===== src/rtl/hiscore_ram_arbiter_pkg.sv =====
// Shared definitions for the hiscore RAM arbiter.
// Contents: FSM state encoding, default settle length, data width, and a small
//           max helper used to size the shared settle/timeout counter.
package arb_pkg;

   typedef enum logic [2:0] {
      ST_IDLE,
      ST_PAUSE_WAIT,
      ST_SETTLE,
      ST_GRANT,
      ST_RELEASE
   } arb_state_t;

   localparam int SETTLE_CYC_DEF = 4;
   localparam int DATA_W         = 8;

   function automatic int max_int(input int a, input int b);
      return (a > b) ? a : b;
   endfunction

endpackage


===== src/rtl/hiscore_ram_arbiter_if.sv =====
// Hiscore engine <-> arbiter handshake bundle.
// master: engine side (drives hs_req/hs_strobe/hs_we/hs_addr/hs_wdata).
// slave : arbiter side (drives hs_grant/hs_ack/hs_rdata/hs_timeout).
interface hiscore_ram_arbiter_if
   import arb_pkg::*;
#(
   parameter int ADDR_W = 16
) ();

   logic              hs_req;
   logic              hs_strobe;
   logic              hs_we;
   logic [ADDR_W-1:0] hs_addr;
   logic [DATA_W-1:0] hs_wdata;
   logic              hs_grant;
   logic              hs_ack;
   logic [DATA_W-1:0] hs_rdata;
   logic              hs_timeout;

   modport master (
      output hs_req, hs_strobe, hs_we, hs_addr, hs_wdata,
      input  hs_grant, hs_ack, hs_rdata, hs_timeout
   );

   modport slave (
      input  hs_req, hs_strobe, hs_we, hs_addr, hs_wdata,
      output hs_grant, hs_ack, hs_rdata, hs_timeout
   );

endinterface


===== src/rtl/hiscore_ram_arbiter_timer.sv =====
// arb_timer: loadable down-counter that stops at zero.
// Ports: clk/rst (async active-high), load + load_val (load wins over count),
//        en (decrement while non-zero), zero (combinational count==0 flag).
module arb_timer #(
   parameter int W = 16
) (
   input  logic         clk,
   input  logic         rst,
   input  logic         load,
   input  logic [W-1:0] load_val,
   input  logic         en,
   output logic         zero
);

   logic [W-1:0] cnt;

   always_ff @(posedge clk or posedge rst) begin
      if (rst) begin
         cnt <= '0;
      end else if (load) begin
         cnt <= load_val;
      end else if (en && (cnt != '0)) begin
         cnt <= cnt - W'(1);
      end
   end

   assign zero = (cnt == '0);

endmodule


===== src/rtl/hiscore_ram_arbiter.sv =====
// Arbitrates a shared synchronous RAM between the system CPU and a hiscore engine.
// Ports: clk_sys/reset (async active-high); hs = engine handshake (slave modport);
//        pause_req/cpu_paused CPU halt handshake; cpu_* CPU RAM bus; ram_* shared RAM.
module hiscore_ram_arbiter
   import arb_pkg::*;
#(
   parameter int ADDR_W     = 16,
   parameter int SETTLE_CYC = SETTLE_CYC_DEF,
   parameter int TIMEOUT_W  = 16
) (
   input  logic              clk_sys,
   input  logic              reset,
   hiscore_ram_arbiter_if.slave hs,
   output logic              pause_req,
   input  logic              cpu_paused,
   input  logic [ADDR_W-1:0] cpu_addr,
   input  logic              cpu_we,
   input  logic [DATA_W-1:0] cpu_wdata,
   output logic [ADDR_W-1:0] ram_addr,
   output logic              ram_we,
   output logic [DATA_W-1:0] ram_wdata,
   input  logic [DATA_W-1:0] ram_rdata
);

   // One counter serves both the pause-wait timeout and the settle delay,
   // so it is sized for whichever needs more bits.
   localparam int CNT_W = max_int(TIMEOUT_W, $clog2(SETTLE_CYC + 1));
   localparam logic [CNT_W-1:0] TIMEOUT_LOAD = CNT_W'({TIMEOUT_W{1'b1}});
   // The cycle in which cpu_paused is first seen counts as the first settle
   // cycle and the counter's zero cycle as the last, so grant lands exactly
   // SETTLE_CYC cycles after the acknowledge.
   localparam logic [CNT_W-1:0] SETTLE_LOAD  = CNT_W'((SETTLE_CYC >= 2) ? SETTLE_CYC - 2 : 0);

   arb_state_t        state;
   logic              grant_q;
   logic              pause_q;
   logic              ack_q;
   logic [DATA_W-1:0] rdata_q;
   logic              timeout_q;
   logic              armed_q;     // hs_req has been seen low since reset/timeout
   logic              acc_q;       // accepted access is driving the RAM this cycle
   logic [ADDR_W-1:0] ram_addr_q;
   logic              ram_we_q;
   logic [DATA_W-1:0] ram_wdata_q;

   logic              req_start;
   logic              accept;
   logic              tmr_load;
   logic [CNT_W-1:0]  tmr_val;
   logic              tmr_en;
   logic              tmr_zero;
   logic              sel_hs;

   always_comb begin
      req_start = hs.hs_req && armed_q;
      accept    = (state == ST_GRANT) && cpu_paused && hs.hs_req &&
                  hs.hs_strobe && !acc_q;
      tmr_load  = 1'b0;
      tmr_val   = '0;
      if ((state == ST_IDLE) && req_start) begin
         tmr_load = 1'b1;
         tmr_val  = TIMEOUT_LOAD;
      end else if ((state == ST_PAUSE_WAIT) && hs.hs_req && cpu_paused) begin
         tmr_load = 1'b1;
         tmr_val  = SETTLE_LOAD;
      end
      tmr_en = (state == ST_PAUSE_WAIT) || (state == ST_SETTLE);
   end

   arb_timer #(
      .W (CNT_W)
   ) u_timer (
      .clk      (clk_sys),
      .rst      (reset),
      .load     (tmr_load),
      .load_val (tmr_val),
      .en       (tmr_en),
      .zero     (tmr_zero)
   );

   always_ff @(posedge clk_sys or posedge reset) begin
      if (reset) begin
         state       <= ST_IDLE;
         grant_q     <= 1'b0;
         pause_q     <= 1'b0;
         ack_q       <= 1'b0;
         rdata_q     <= '0;
         timeout_q   <= 1'b0;
         armed_q     <= 1'b0;
         acc_q       <= 1'b0;
         ram_addr_q  <= '0;
         ram_we_q    <= 1'b0;
         ram_wdata_q <= '0;
      end else begin
         ack_q    <= 1'b0;
         ram_we_q <= 1'b0;
         acc_q    <= accept;
         if (accept) begin
            ram_addr_q  <= hs.hs_addr;
            ram_we_q    <= hs.hs_we;
            ram_wdata_q <= hs.hs_wdata;
         end
         if (ack_q) begin
            rdata_q <= ram_rdata;
         end
         if (!hs.hs_req) begin
            armed_q <= 1'b1;
         end
         if (req_start) begin
            timeout_q <= 1'b0;
         end

         case (state)
            ST_IDLE: begin
               pause_q <= 1'b0;
               grant_q <= 1'b0;
               if (req_start) begin
                  state   <= ST_PAUSE_WAIT;
                  pause_q <= 1'b1;
               end
            end
            ST_PAUSE_WAIT: begin
               if (!hs.hs_req) begin
                  state   <= ST_IDLE;
                  pause_q <= 1'b0;
               end else if (cpu_paused) begin
                  state <= ST_SETTLE;
               end else if (tmr_zero) begin
                  // Re-arm only after hs_req is seen low, so a held request
                  // does not retry the pause forever.
                  state     <= ST_IDLE;
                  pause_q   <= 1'b0;
                  timeout_q <= 1'b1;
                  armed_q   <= 1'b0;
               end
            end
            ST_SETTLE: begin
               if (!cpu_paused || !hs.hs_req) begin
                  state <= ST_RELEASE;
               end else if (tmr_zero) begin
                  state   <= ST_GRANT;
                  grant_q <= 1'b1;
               end
            end
            ST_GRANT: begin
               if (!cpu_paused) begin
                  // CPU resumed under us: abandon any in-flight access silently.
                  state   <= ST_RELEASE;
                  grant_q <= 1'b0;
                  acc_q   <= 1'b0;
               end else begin
                  if (acc_q) begin
                     ack_q <= 1'b1;
                  end
                  if (!hs.hs_req && !acc_q) begin
                     state   <= ST_RELEASE;
                     grant_q <= 1'b0;
                  end
               end
            end
            ST_RELEASE: begin
               state   <= ST_IDLE;
               pause_q <= 1'b0;
               grant_q <= 1'b0;
            end
            default: begin
               state   <= ST_IDLE;
               pause_q <= 1'b0;
               grant_q <= 1'b0;
            end
         endcase
      end
   end

   // The engine owns the RAM bus while granted or while an access is in the
   // RAM stage; otherwise the CPU path is a straight combinational pass.
   assign sel_hs    = grant_q || acc_q;
   assign ram_addr  = sel_hs ? ram_addr_q  : cpu_addr;
   assign ram_we    = sel_hs ? ram_we_q    : cpu_we;
   assign ram_wdata = sel_hs ? ram_wdata_q : cpu_wdata;

   // RAM data arrives in the ack cycle itself; pass it through then and keep
   // the captured copy afterwards.
   assign hs.hs_rdata   = ack_q ? ram_rdata : rdata_q;
   assign hs.hs_ack     = ack_q;
   assign hs.hs_grant   = grant_q;
   assign hs.hs_timeout = timeout_q;
   assign pause_req     = pause_q;

endmodule

===== src/flat_wrapper.sv =====
// flat-port wrapper written by rule: the top's interface ports become plain ports
module hiscore_ram_arbiter_flat import arb_pkg::*;
#(
   parameter int ADDR_W     = 16,
   parameter int SETTLE_CYC = SETTLE_CYC_DEF,
   parameter int TIMEOUT_W  = 16
)
  (clk_sys, reset, pause_req, cpu_paused, cpu_addr, cpu_we, cpu_wdata, ram_addr, ram_we, ram_wdata, ram_rdata, hs_hs_req, hs_hs_strobe, hs_hs_we, hs_hs_addr, hs_hs_wdata, hs_hs_grant, hs_hs_ack, hs_hs_rdata, hs_hs_timeout);
  hiscore_ram_arbiter_if #(.ADDR_W(ADDR_W)) hs_i ();
  input  logic clk_sys;
  input  logic reset;
  output logic pause_req;
  input  logic cpu_paused;
  input  logic [ADDR_W-1:0] cpu_addr;
  input  logic cpu_we;
  input  logic [DATA_W-1:0] cpu_wdata;
  output logic [ADDR_W-1:0] ram_addr;
  output logic ram_we;
  output logic [DATA_W-1:0] ram_wdata;
  input  logic [DATA_W-1:0] ram_rdata;
  input wire logic [$bits(hs_i.hs_req)-1:0] hs_hs_req;
  input wire logic [$bits(hs_i.hs_strobe)-1:0] hs_hs_strobe;
  input wire logic [$bits(hs_i.hs_we)-1:0] hs_hs_we;
  input wire logic [$bits(hs_i.hs_addr)-1:0] hs_hs_addr;
  input wire logic [$bits(hs_i.hs_wdata)-1:0] hs_hs_wdata;
  output wire logic [$bits(hs_i.hs_grant)-1:0] hs_hs_grant;
  output wire logic [$bits(hs_i.hs_ack)-1:0] hs_hs_ack;
  output wire logic [$bits(hs_i.hs_rdata)-1:0] hs_hs_rdata;
  output wire logic [$bits(hs_i.hs_timeout)-1:0] hs_hs_timeout;
  assign hs_i.hs_req = hs_hs_req;
  assign hs_i.hs_strobe = hs_hs_strobe;
  assign hs_i.hs_we = hs_hs_we;
  assign hs_i.hs_addr = hs_hs_addr;
  assign hs_i.hs_wdata = hs_hs_wdata;
  assign hs_hs_grant = hs_i.hs_grant;
  assign hs_hs_ack = hs_i.hs_ack;
  assign hs_hs_rdata = hs_i.hs_rdata;
  assign hs_hs_timeout = hs_i.hs_timeout;
  hiscore_ram_arbiter #(.ADDR_W(ADDR_W), .SETTLE_CYC(SETTLE_CYC), .TIMEOUT_W(TIMEOUT_W)) u_core (.clk_sys(clk_sys), .reset(reset), .hs(hs_i), .pause_req(pause_req), .cpu_paused(cpu_paused), .cpu_addr(cpu_addr), .cpu_we(cpu_we), .cpu_wdata(cpu_wdata), .ram_addr(ram_addr), .ram_we(ram_we), .ram_wdata(ram_wdata), .ram_rdata(ram_rdata));
endmodule

===== config.mk =====
export PLATFORM = asap7
export DESIGN_NAME = hiscore_ram_arbiter_flat
export DESIGN_NICKNAME = d
export VERILOG_FILES = /design/src/rtl/hiscore_ram_arbiter_pkg.sv /design/src/rtl/hiscore_ram_arbiter_if.sv /design/src/rtl/hiscore_ram_arbiter_timer.sv /design/src/rtl/hiscore_ram_arbiter.sv /design/src/flat_wrapper.sv
export SDC_FILE = /design/constraint.sdc
export NUM_CORES = 1
export LEC_CHECK = 0
export BUFFER_PORTS_ARGS = -buffer_cell BUFx2_ASAP7_75t_R
export CORE_MARGIN = 1.5
export CORE_UTILIZATION = 35
export CORNER = TC
export CTS_BUF_LIST = BUFx8_ASAP7_75t_R BUFx16f_ASAP7_75t_R
export DETAILED_ROUTE_END_ITERATION = 10
export RECOVER_POWER = 100
export SLEW_MARGIN = 40
export SYNTH_ARGS = -nofsm -noshare
export SYNTH_HDL_FRONTEND = slang
export SYNTH_SLANG_ARGS = --single-unit
export TNS_END_PERCENT = 20

===== constraint.sdc =====
# times in ps, capacitances in fF
create_clock -name clk_sys -period 385 [get_ports clk_sys]
set_input_delay 19.25 -clock clk_sys [delete_from_list [all_inputs] [get_ports clk_sys]]
set_output_delay 19.25 -clock clk_sys [all_outputs]
set_load 0.5 [all_outputs]

==> flow_metrics.py, run 1 <==
metrics = {
    "floorplanning": {
        "die-width_um": 14.7,
        "fp.dieH_um": 14.7,
        "start_util_pct": 36.4,
        "ios": 100,
        "row_count": 42,
        "core_area_um2": 132,
        "fp.dieArea_um2": 217,
    },
    "placed_design": {
        "gp_congestion": 0.541,
        "post-dp-hpwl_um": 787,
        "io_buffers": 99,
        "place_inst": 569,
    },
    "pwr": {
        "p_int_uw": 523,
        "cellLeakagePower_uw": 0.0485,
        "ir_drop_mv": 2.76,
        "pwr-share-seq_pct": 37.4,
        "clkPwrFrac_pct": 20.5,
        "p_comb_share_pct": 42.1,
        "switching_share_pct": 35.3,
        "switchingPower_uw": 285,
        "p_per_area_mw_per_mm2": 12700,
    },
    "route": {
        "drt_iter0_drc": 113,
        "wl_m3_um": 465,
        "wl_m4_um": 92,
        "drc": 0,
        "ant_nets": 0,
        "wire_per_inst_um": 1.75,
        "viasPerCell": 6.09,
        "drt_pass1_iterations": 4,
        "drt-m2-wl_um": 478,
        "drt_wl_total_um": 1090,
        "num_vias": 3799,
    },
    "logic_synthesis": {
        "synth_seq_cells": 58,
        "synth_cell_type_count": 34,
        "yosysTopAreaCell": "DFFASRHQNx1",
        "syn_area_um2": 48.1,
        "postSynthCellCount": 343,
        "ys_seq_area_share_pct": 45.7,
        "yosys_warnings": 1,
        "synth-main-ff-cell": "DFFASRHQNx1",
        "avgSynthCellArea_um2": 0.140,
        "ys_top_cells_by_area": "DFFASRHQNx1 (46%), AO21x1 (9.5%), NAND2x1 (7.8%)",
        "async_reset_ff_share_pct": 100,
        "synth.top_cell.area_share_pct": 45.7,
    },
    "clocking": {
        "cts_buffer_depth": 2,
        "clk_pin_slew_ps": 13,
        "numCtsBuffers": 9,
        "tritoncts": "built",
        "postCtsSetupRepairBufs": 0,
        "cts.sinks": 58,
        "clock_latency_ps": 52,
        "h-tree-depth": 3,
        "root_buffer": "BUFx8",
    },
    "sta": {
        "fin_crit_sh_pct": 89.2,
        "hold_viol": 0,
        "setup_tns_ps": 0,
        "report.final.slew_viol_count": 0,
        "fmax_mhz": 2910,
        "tightest_slew_ps": 208,
        "min_period_ps": 343,
        "setup_violations": 0,
        "maxSlewHeadroom_pct": 35.1,
        "rsz0062_at_grt": "false",
        "fin_skew_ps": 2.41,
    },
    "grt": {
        "grt_pass1_vias": 3517,
        "grt-ovfl-total": 0,
        "grt_pass1_wl_um": 1750,
        "grt_usage_pct": 6.25,
        "grt_max_degree": 59,
    },
    "run_status": {
        "outcome": "completed",
    },
    "critical_path": {
        "crit_fanout": 24,
        "start_kind": "flip-flop",
        "max_stage_delay_ps": 70,
        "worstPathCellList": "AND2x2, BUFx2, NOR2x1, AO21x1, BUFx2",
        "crit_slowest_cell": "AND2x2",
        "crit_buf_inv": 2,
        "arrival_ps": 324,
        "cp_top_family": "simple AND/OR/NAND/NOR gates",
        "cp-end-kind": "primary output",
        "cp.required_ps": 366,
        "path_common_cell": "BUFx2",
        "critical_path_class": "flip-flop to primary output",
    },
    "cells_and_area": {
        "diodes": 0,
        "nets": 598,
        "layout-area-overhead-vs-synth_pct": 32.7,
        "fin_cells": 624,
        "layout-drive-gt1-share_pct": 38.5,
        "fill_cells": 702,
    },
    "min_path": {
        "hp-class": "input pin to flip-flop",
    },
    "run": {
        "max_cap_violations": 0,
    },
}
[flip-flops by register name, summed over array words and instances (netlist names)]
signal and cells:
u_core.ram_wdata_q 8, u_core.hs.hs_ack 1, u_core.hs.hs_grant 1, u_core.state 3
u_core.ram_addr_q 16, u_core.ram_we_q 1, u_core.hs.hs_timeout 1, u_core.rdata_q 8
u_core.armed_q 1, u_core.pause_req 1, u_core.acc_q 1, u_core.u_timer.cnt 16
[cells by family (layout without fill, tap and decap cells)]
| family | after synthesis | count (layout) | share of synthesized area [%] |
|---|---|---|---|
| compound gates | 116 | 116 | 24.5 |
| flops | 58 | 58 | 45.7 |
| xor+xnor | 1 | 1 | 0.334 |
| simple gates | 114 | 114 | 22.5 |
| other cells | 1 | 58 | 0.0910 |
| buf+inv | 53 | 193 | 6.82 |
[layout make-up]
class	instances	area, µm²	area share, %
multi-input cells	231	22.6	35.4
flip-flops and latches	58	22.0	34.5
repair buffers	144	10.6	16.6
tie cells	58	2.54	3.98
well taps	84	2.45	3.84
clock buffers	11	1.92	3.02
inverters	33	1.46	2.29
clock inverters	5	0.262	0.411
[power groups by stage]
stage / combinational (µW) / sequential [µW] / clock [µW]
finish: 340 / 303 / 166
global route: 359 / 306 / 175
CTS: 345 / 302 / 169
detailed placement: 338 / 306 / 0
global placement: 335 / 305 / 0
floorplan: 307 / 296 / 0
[what timing repair did]
action / 4_1_cts / 5_1_grt
resized for setup: 0 / 0
hold endpoints to repair: 34 / 25
hold buffers: 34 / 3
[layout by cell type, fill, tap and decap left out, types with 6 or more instances in the layout]
| master | count |
|---|---|
| OAI21x1 | 11 |
| NAND2x1 | 43 |
| OA21x2 | 27 |
| AO21x1 | 52 |
| AO21x2 | 6 |
| TIEHIx1 | 58 |
| OR3x1 | 6 |
| BUFx8 | 11 |
| AND4x1 | 7 |
| BUFx2 | 141 |
| AO32x1 | 7 |
| AND3x1 | 10 |
| NOR2x1 | 30 |
| AND2x2 | 7 |
| DFFASRHQNx1 | 58 |
| INVx1 | 35 |
[cell usage after synthesis, types with 6 or more instances]
cell type,count
BUFx2,13
AO21x2,6
OR3x1,6
DFFASRHQNx1,58
AO21x1,52
OAI21x1,11
AND2x2,7
INVx1,32
AND4x1,7
NOR2x1,29
AO32x1,7
NAND2x1,43
OA21x2,27
AND3x1,10
[metrics by stage]
step	hold slack, ps	cell area, µm²	util (%)	setup WS [ps]	power (µW)
floorplan	20.9	50.6	-	95.2	604
global placement	40.0	59.1	44.7	63.6	640
detailed placement	39.9	59.2	44.7	58.1	644
CTS	0.276	63.8	48.2	60.9	816
global route	3.15	63.8	48.2	25.9	841
finish	5.35	63.8	48.2	41.5	808
[worst register-to-register path, stage by stage, from the launching register on]
cell	delay [ps]
DFFASRHQNx1	93
INVx1	52
AND5x2	66
NOR3x1	49
AO32x1	44
AO21x2	26
[worst paths after layout]
check                                       start                     to  slack (ps)  cells after the start
max in group asynchronous                   reset  u_core.u_timer.cnt[9]         148                      6
worst max-delay path                 u_core.acc_q           ram_wdata[5]          42                      5
worst min register to register  u_core.rdata_q[3]      u_core.rdata_q[3]          54                      1
min in group asynchronous                   reset  u_core.ram_addr_q[11]          48                      4
worst min-delay path                 ram_rdata[7]      u_core.rdata_q[7]           5                      4
worst max register to register    u_core.state[0]  u_core.u_timer.cnt[8]          50                      5
[metal layers]
| layer | up-vias | track usage, % | part of all wire (%) |
|---|---|---|---|
| M5 | 0 | 2.66 | 5.0 |
| M2 | 2053 | 15.6 | 44 |
| M6 | 0 | 0 | 0 |
| M1 | 1495 | - | - |
| M4 | 50 | 2.07 | 8.4 |
| M7 | - | 0 | 0 |
| M3 | 201 | 10.6 | 43 |
No activity file was read; power rests on OpenSTA's default activity.
==> run 2: changes to the inputs <==
--- a/config.mk
+++ b/config.mk
@@ -7,10 +7,11 @@
 export LEC_CHECK = 0
 export BUFFER_PORTS_ARGS = -buffer_cell BUFx2_ASAP7_75t_R
 export CORE_MARGIN = 1.5
-export CORE_UTILIZATION = 35
+export CORE_UTILIZATION = 43
 export CORNER = TC
 export CTS_BUF_LIST = BUFx8_ASAP7_75t_R BUFx16f_ASAP7_75t_R
 export DETAILED_ROUTE_END_ITERATION = 10
+export PLACE_DENSITY = 0.68
 export RECOVER_POWER = 100
 export SLEW_MARGIN = 40
 export SYNTH_ARGS = -nofsm -noshare
==> flow_metrics.py, run 2 (synthesized netlist as in run 1, its figures left out) <==
metrics = {
    "sta": {
        "tightest_slew_ps": 169,
        "fin_crit_sh_pct": 85.8,
        "maxSlewHeadroom_pct": 47.2,
        "report.final.slew_viol_count": 0,
        "setup_tns_ps": 0,
        "setup_violations": 0,
        "rsz0062_at_grt": "false",
        "fin_skew_ps": 2.97,
        "fmax_mhz": 3030,
        "min_period_ps": 330,
        "hold_viol": 0,
        "hold_ws_ps": 1.75,
    },
    "min_path": {
        "hp-class": "input pin to flip-flop",
        "holdPathStages": 3,
    },
    "route": {
        "drt_iter0_drc": 94,
        "dr.max_layer_used": "M5",
        "wl_m4_um": 92,
        "ant_nets": 0,
        "wl_m3_um": 489,
        "drc": 0,
        "wire_per_inst_um": 1.72,
        "drt-m2-wl_um": 421,
        "viasPerCell": 6.24,
        "drt_pass1_iterations": 2,
        "drt_wl_total_um": 1060,
        "num_vias": 3840,
    },
    "cells_and_area": {
        "diodes": 0,
        "final_common_cell": "BUFx2",
        "final_cell_mix": "BUFx2 (139), DFFASRHQNx1 (58), TIEHIx1 (58)",
        "largestRegisters": "u_core.ram_addr_q (16), u_core.u_timer.cnt (16)",
        "layout-area-overhead-vs-synth_pct": 32.0,
        "layout-drive-gt1-share_pct": 38.6,
        "utilization_pct": 58.8,
        "fill_cells": 564,
        "nets": 598,
    },
    "critical_path": {
        "start_kind": "flip-flop",
        "rr_worst_depth": 5,
        "arrival_ps": 376,
        "crit_fanout": 10,
        "cp-end-kind": "flip-flop",
        "critical_path_class": "flip-flop to flip-flop",
        "cp.required_ps": 431,
    },
    "floorplanning": {
        "ios": 100,
        "core_area_um2": 108,
        "start_util_pct": 44.5,
        "row_count": 38,
        "die-width_um": 13.6,
        "fp.dieH_um": 13.6,
        "fp.dieArea_um2": 184,
    },
    "placed_design": {
        "post-dp-hpwl_um": 770,
        "io_buffers": 99,
        "gp_congestion": 0.525,
    },
    "pwr": {
        "ir_drop_mv": 4.23,
        "p_int_uw": 515,
        "clkPwrFrac_pct": 19.4,
        "finalPower_uw": 797,
        "switchingPower_uw": 282,
        "cellLeakagePower_uw": 0.0487,
        "pwr-share-seq_pct": 37.8,
        "p_comb_share_pct": 42.7,
        "switching_share_pct": 35.4,
        "p_per_area_mw_per_mm2": 12600,
    },
    "clocking": {
        "cts.sinks": 58,
        "tritoncts": "built",
        "cts_buffer_depth": 2,
        "clk_pin_slew_ps": 14,
        "clock_latency_ps": 52,
        "cts_resized": 0,
        "postCtsSetupRepairBufs": 0,
        "root_buffer": "BUFx8",
        "numCtsBuffers": 9,
        "h-tree-depth": 3,
    },
    "run_status": {
        "outcome": "completed",
    },
    "grt": {
        "grt_pass1_wl_um": 1670,
        "grt_pass1_vias": 3470,
        "grt_max_degree": 59,
        "grt_usage_pct": 6.93,
        "grt-ovfl-total": 0,
    },
    "run": {
        "max_cap_violations": 0,
    },
}
==> run 2: cell types whose count changed in the layout (fill, tap and decap cells not counted), sizes merged <==
cell and change:
BUF -1
==> run 2: final timing paths <==
check / startpoint / to / slack [ps]
max reg2reg: u_core.state[0] / u_core.u_timer.cnt[8] / 55
min: hs_hs_we / u_core.ram_we_q / 2
max in group asynchronous: reset / u_core.u_timer.cnt[5] / 220
min in group asynchronous: reset / u_core.ram_addr_q[11] / 20
min reg2reg: u_core.rdata_q[4] / u_core.rdata_q[4] / 54
max: u_core.state[0] / u_core.u_timer.cnt[8] / 55
==> run 2: routing by layer <==
metal,GRT usage [%],vias to the layer above
M1,-,1494
M2,16.3,2081
M3,12.9,209
M4,2.15,56
M5,2.79,0
M6,0,0
M7,0,-
==> run 2: per-stage QoR <==
step	std cells	setup WS [ps]	area (µm²)
after floorplan	400	95.2	50.6
final	615	54.6	63.5
after CTS	610	58.7	63.4
after global placement	561	74.9	58.8
after global routing	615	43.4	63.5
after detailed placement	561	70.1	58.9
==> run 2: repair_timing <==
action / 4_1_cts / 5_1_grt
hold buffers: 34 / 3
setup endpoints to repair: 0 / 0
endpoints found under the hold margin: 34 / 29
==> run 2: layout make-up <==
cell class	instances	area (µm²)	area share [%]
Sequential cell	58	22.0	34.6
Clock buffer	10	1.75	2.76
Multi-Input combinational cell	231	22.6	35.6
Tie cell	58	2.54	4.00
Tap cell	76	2.22	3.49
Timing Repair Buffer	144	10.7	16.8
Clock inverter	5	0.277	0.436
Inverter	33	1.46	2.30
==> run 2: critical path, stage by stage, from the launching register on <==
cell,delay (ps)
DFFASRHQNx1,91
INVx1,50
AND5x2,65
NOR3x1,47
AO32x1,43
AO21x2,25
==> run 2: power by group through the flow <==
stage / clock network [µW] / registers, µW / logic (µW)
finish: 155 / 302 / 341
global route: 165 / 306 / 358
CTS: 158 / 302 / 346
detailed placement: 0 / 305 / 338
global placement: 0 / 305 / 334
floorplan: 0 / 296 / 307
==> run 3: changes to the inputs <==
--- a/config.mk
+++ b/config.mk
@@ -11,6 +11,7 @@
 export CORNER = TC
 export CTS_BUF_LIST = BUFx8_ASAP7_75t_R BUFx16f_ASAP7_75t_R
 export DETAILED_ROUTE_END_ITERATION = 10
+export HOLD_SLACK_MARGIN = 6.0
 export PLACE_DENSITY = 0.68
 export RECOVER_POWER = 100
 export SLEW_MARGIN = 40
==> flow_metrics.py, run 3 (synthesized netlist as in run 1, its figures left out) <==
metrics = {
    "critical_path": {
        "worstSetupEndpoint": "ram_addr[2]",
        "startpoint": "u_core.acc_q",
        "r2r-end": "u_core.u_timer.cnt[12]",
        "reg2reg_from": "u_core.u_timer.cnt[8]",
        "start_kind": "flip-flop",
        "worstPathCellList": "AND2x2, BUFx6f, NOR2x1, AO21x1, BUFx2",
        "cp.required_ps": 366,
        "rr_worst_depth": 6,
        "max_stage_delay_ps": 69,
        "critical_path_class": "flip-flop to primary output",
        "cp_top_family": "simple AND/OR/NAND/NOR gates",
        "crit_slowest_cell": "AND2x2",
        "cp-end-kind": "primary output",
        "arrival_ps": 311,
        "ff2ff_setup_slack_ps": 55,
        "path_depth": 5,
        "crit_fanout": 26,
        "crit_buf_inv": 2,
    },
    "placed_design": {
        "dp_slack_ps": 70.1,
        "post-dp-hpwl_um": 770,
        "gp_congestion": 0.525,
        "place_inst": 561,
        "io_buffers": 99,
    },
    "grt": {
        "grt_max_degree": 59,
        "grt_usage_pct": 7.04,
        "grt-ovfl-total": 0,
        "grt_pass1_wl_um": 1690,
        "grt_pass1_vias": 3545,
    },
    "route": {
        "wl_m3_um": 506,
        "drt-m2-wl_um": 422,
        "viasPerCell": 6.19,
        "drt_wl_total_um": 1070,
        "drc": 0,
        "drt_iter0_drc": 103,
        "drt_pass1_iterations": 4,
        "dr.max_layer_used": "M5",
        "ant_nets": 0,
        "wl_m4_um": 93,
        "num_vias": 3899,
        "wire_per_inst_um": 1.70,
    },
    "sta": {
        "maxSlewHeadroom_pct": 46.6,
        "fin_crit_sh_pct": 85.8,
        "tightest_slew_ps": 171,
        "fin_skew_ps": 3.02,
        "fmax_mhz": 3030,
        "hold_ws_ps": 8.65,
        "hold_viol": 0,
        "worst_slack_ps": 54.8,
        "setup_tns_ps": 0,
        "report.final.slew_viol_count": 0,
        "rsz0062_at_grt": "false",
        "setup_violations": 0,
        "min_period_ps": 330,
    },
    "clocking": {
        "cts_resized": 0,
        "h-tree-depth": 3,
        "numCtsBuffers": 9,
        "cts_buffer_depth": 2,
        "tritoncts": "built",
        "cts.sinks": 58,
        "root_buffer": "BUFx8",
        "clk_pin_slew_ps": 13,
        "clock_latency_ps": 52,
    },
    "cells_and_area": {
        "diodes": 0,
        "seqCellArea_um2": 22.0,
        "fin_cells": 630,
        "multi_input_area_um2": 22.6,
        "nets": 613,
        "layout-drive-gt1-share_pct": 40.3,
        "layout-area-overhead-vs-synth_pct": 34.3,
        "fill_cells": 552,
        "final_cell_mix": "BUFx2 (154), DFFASRHQNx1 (58), TIEHIx1 (58)",
        "final_common_cell": "BUFx2",
        "largestRegisters": "u_core.ram_addr_q (16), u_core.u_timer.cnt (16)",
    },
    "floorplanning": {
        "ios": 100,
        "fp.dieArea_um2": 184,
        "die-width_um": 13.6,
        "start_util_pct": 44.5,
        "core_area_um2": 108,
        "row_count": 38,
        "fp.dieH_um": 13.6,
    },
    "min_path": {
        "hp-class": "input pin to flip-flop",
        "worstHoldStart": "hs_hs_wdata[4]",
    },
    "run_status": {
        "outcome": "completed",
    },
    "pwr": {
        "ir_drop_mv": 4.23,
        "cellLeakagePower_uw": 0.0497,
        "p_per_area_mw_per_mm2": 12400,
    },
    "run": {
        "max_cap_violations": 0,
    },
}
run 3: cell types whose count changed in the layout (fill, tap and decap cells not counted), sizes merged:
| cell | before | now |
|---|---|---|
| BUF | 154 | 169 |
run 3: layout make-up:
class,instances,share of cell area [%]
Clock buffer,10,2.71
Clock inverter,5,0.429
Inverter,33,2.26
Multi-Input combinational cell,231,35.0
Sequential cell,58,34.0
Tap cell,76,3.43
Tie cell,58,3.93
Timing Repair Buffer,159,18.2
run 3: worst min-delay path by stage:
stage                     slack [ps]                     to  depth (start not counted)
final                              9  u_core.ram_wdata_q[4]                          3
after detailed placement          40        u_core.ram_we_q                          2
after floorplan                   21        u_core.ram_we_q                          1
after global placement            40        u_core.ram_we_q                          2
after global routing               6   u_core.ram_addr_q[7]                          3
after CTS                          6  u_core.ram_wdata_q[4]                          3
run 3: worst min-delay path, cell delays in order:
cell,delay (ps)
BUFx2,15
BUFx2,17
OA21x2,22
run 3: metrics by stage:
stage	instance area [µm²]	util, %	power, µW
2_1_floorplan	50.6	-	604
3_3_place_gp	58.8	54.5	638
3_5_place_dp	58.9	54.5	643
4_1_cts	64.2	59.4	807
5_1_grt	64.6	59.8	831
6_report	64.6	59.8	799
run 3: per-layer routing:
layer  global-route usage (%)  vias to the layer above
M7                          0                        -
M6                          0                        0
M5                       2.79                        0
M4                       2.15                       57
M3                       13.3                      215
M2                       16.4                     2103
M1                          -                     1524
run 3: what timing repair did:
action	CTS	global route
endpoints found under the hold margin	36	9
hold buffers	45	7
setup buffers	0	0
run 3: report_power, final:
| group | total [µW] | switching (µW) | internal [µW] |
|---|---|---|---|
| combinational | 343 | 168 | 175 |
| sequential | 302 | 50.4 | 251 |
| clock | 155 | 64.1 | 90.7 |
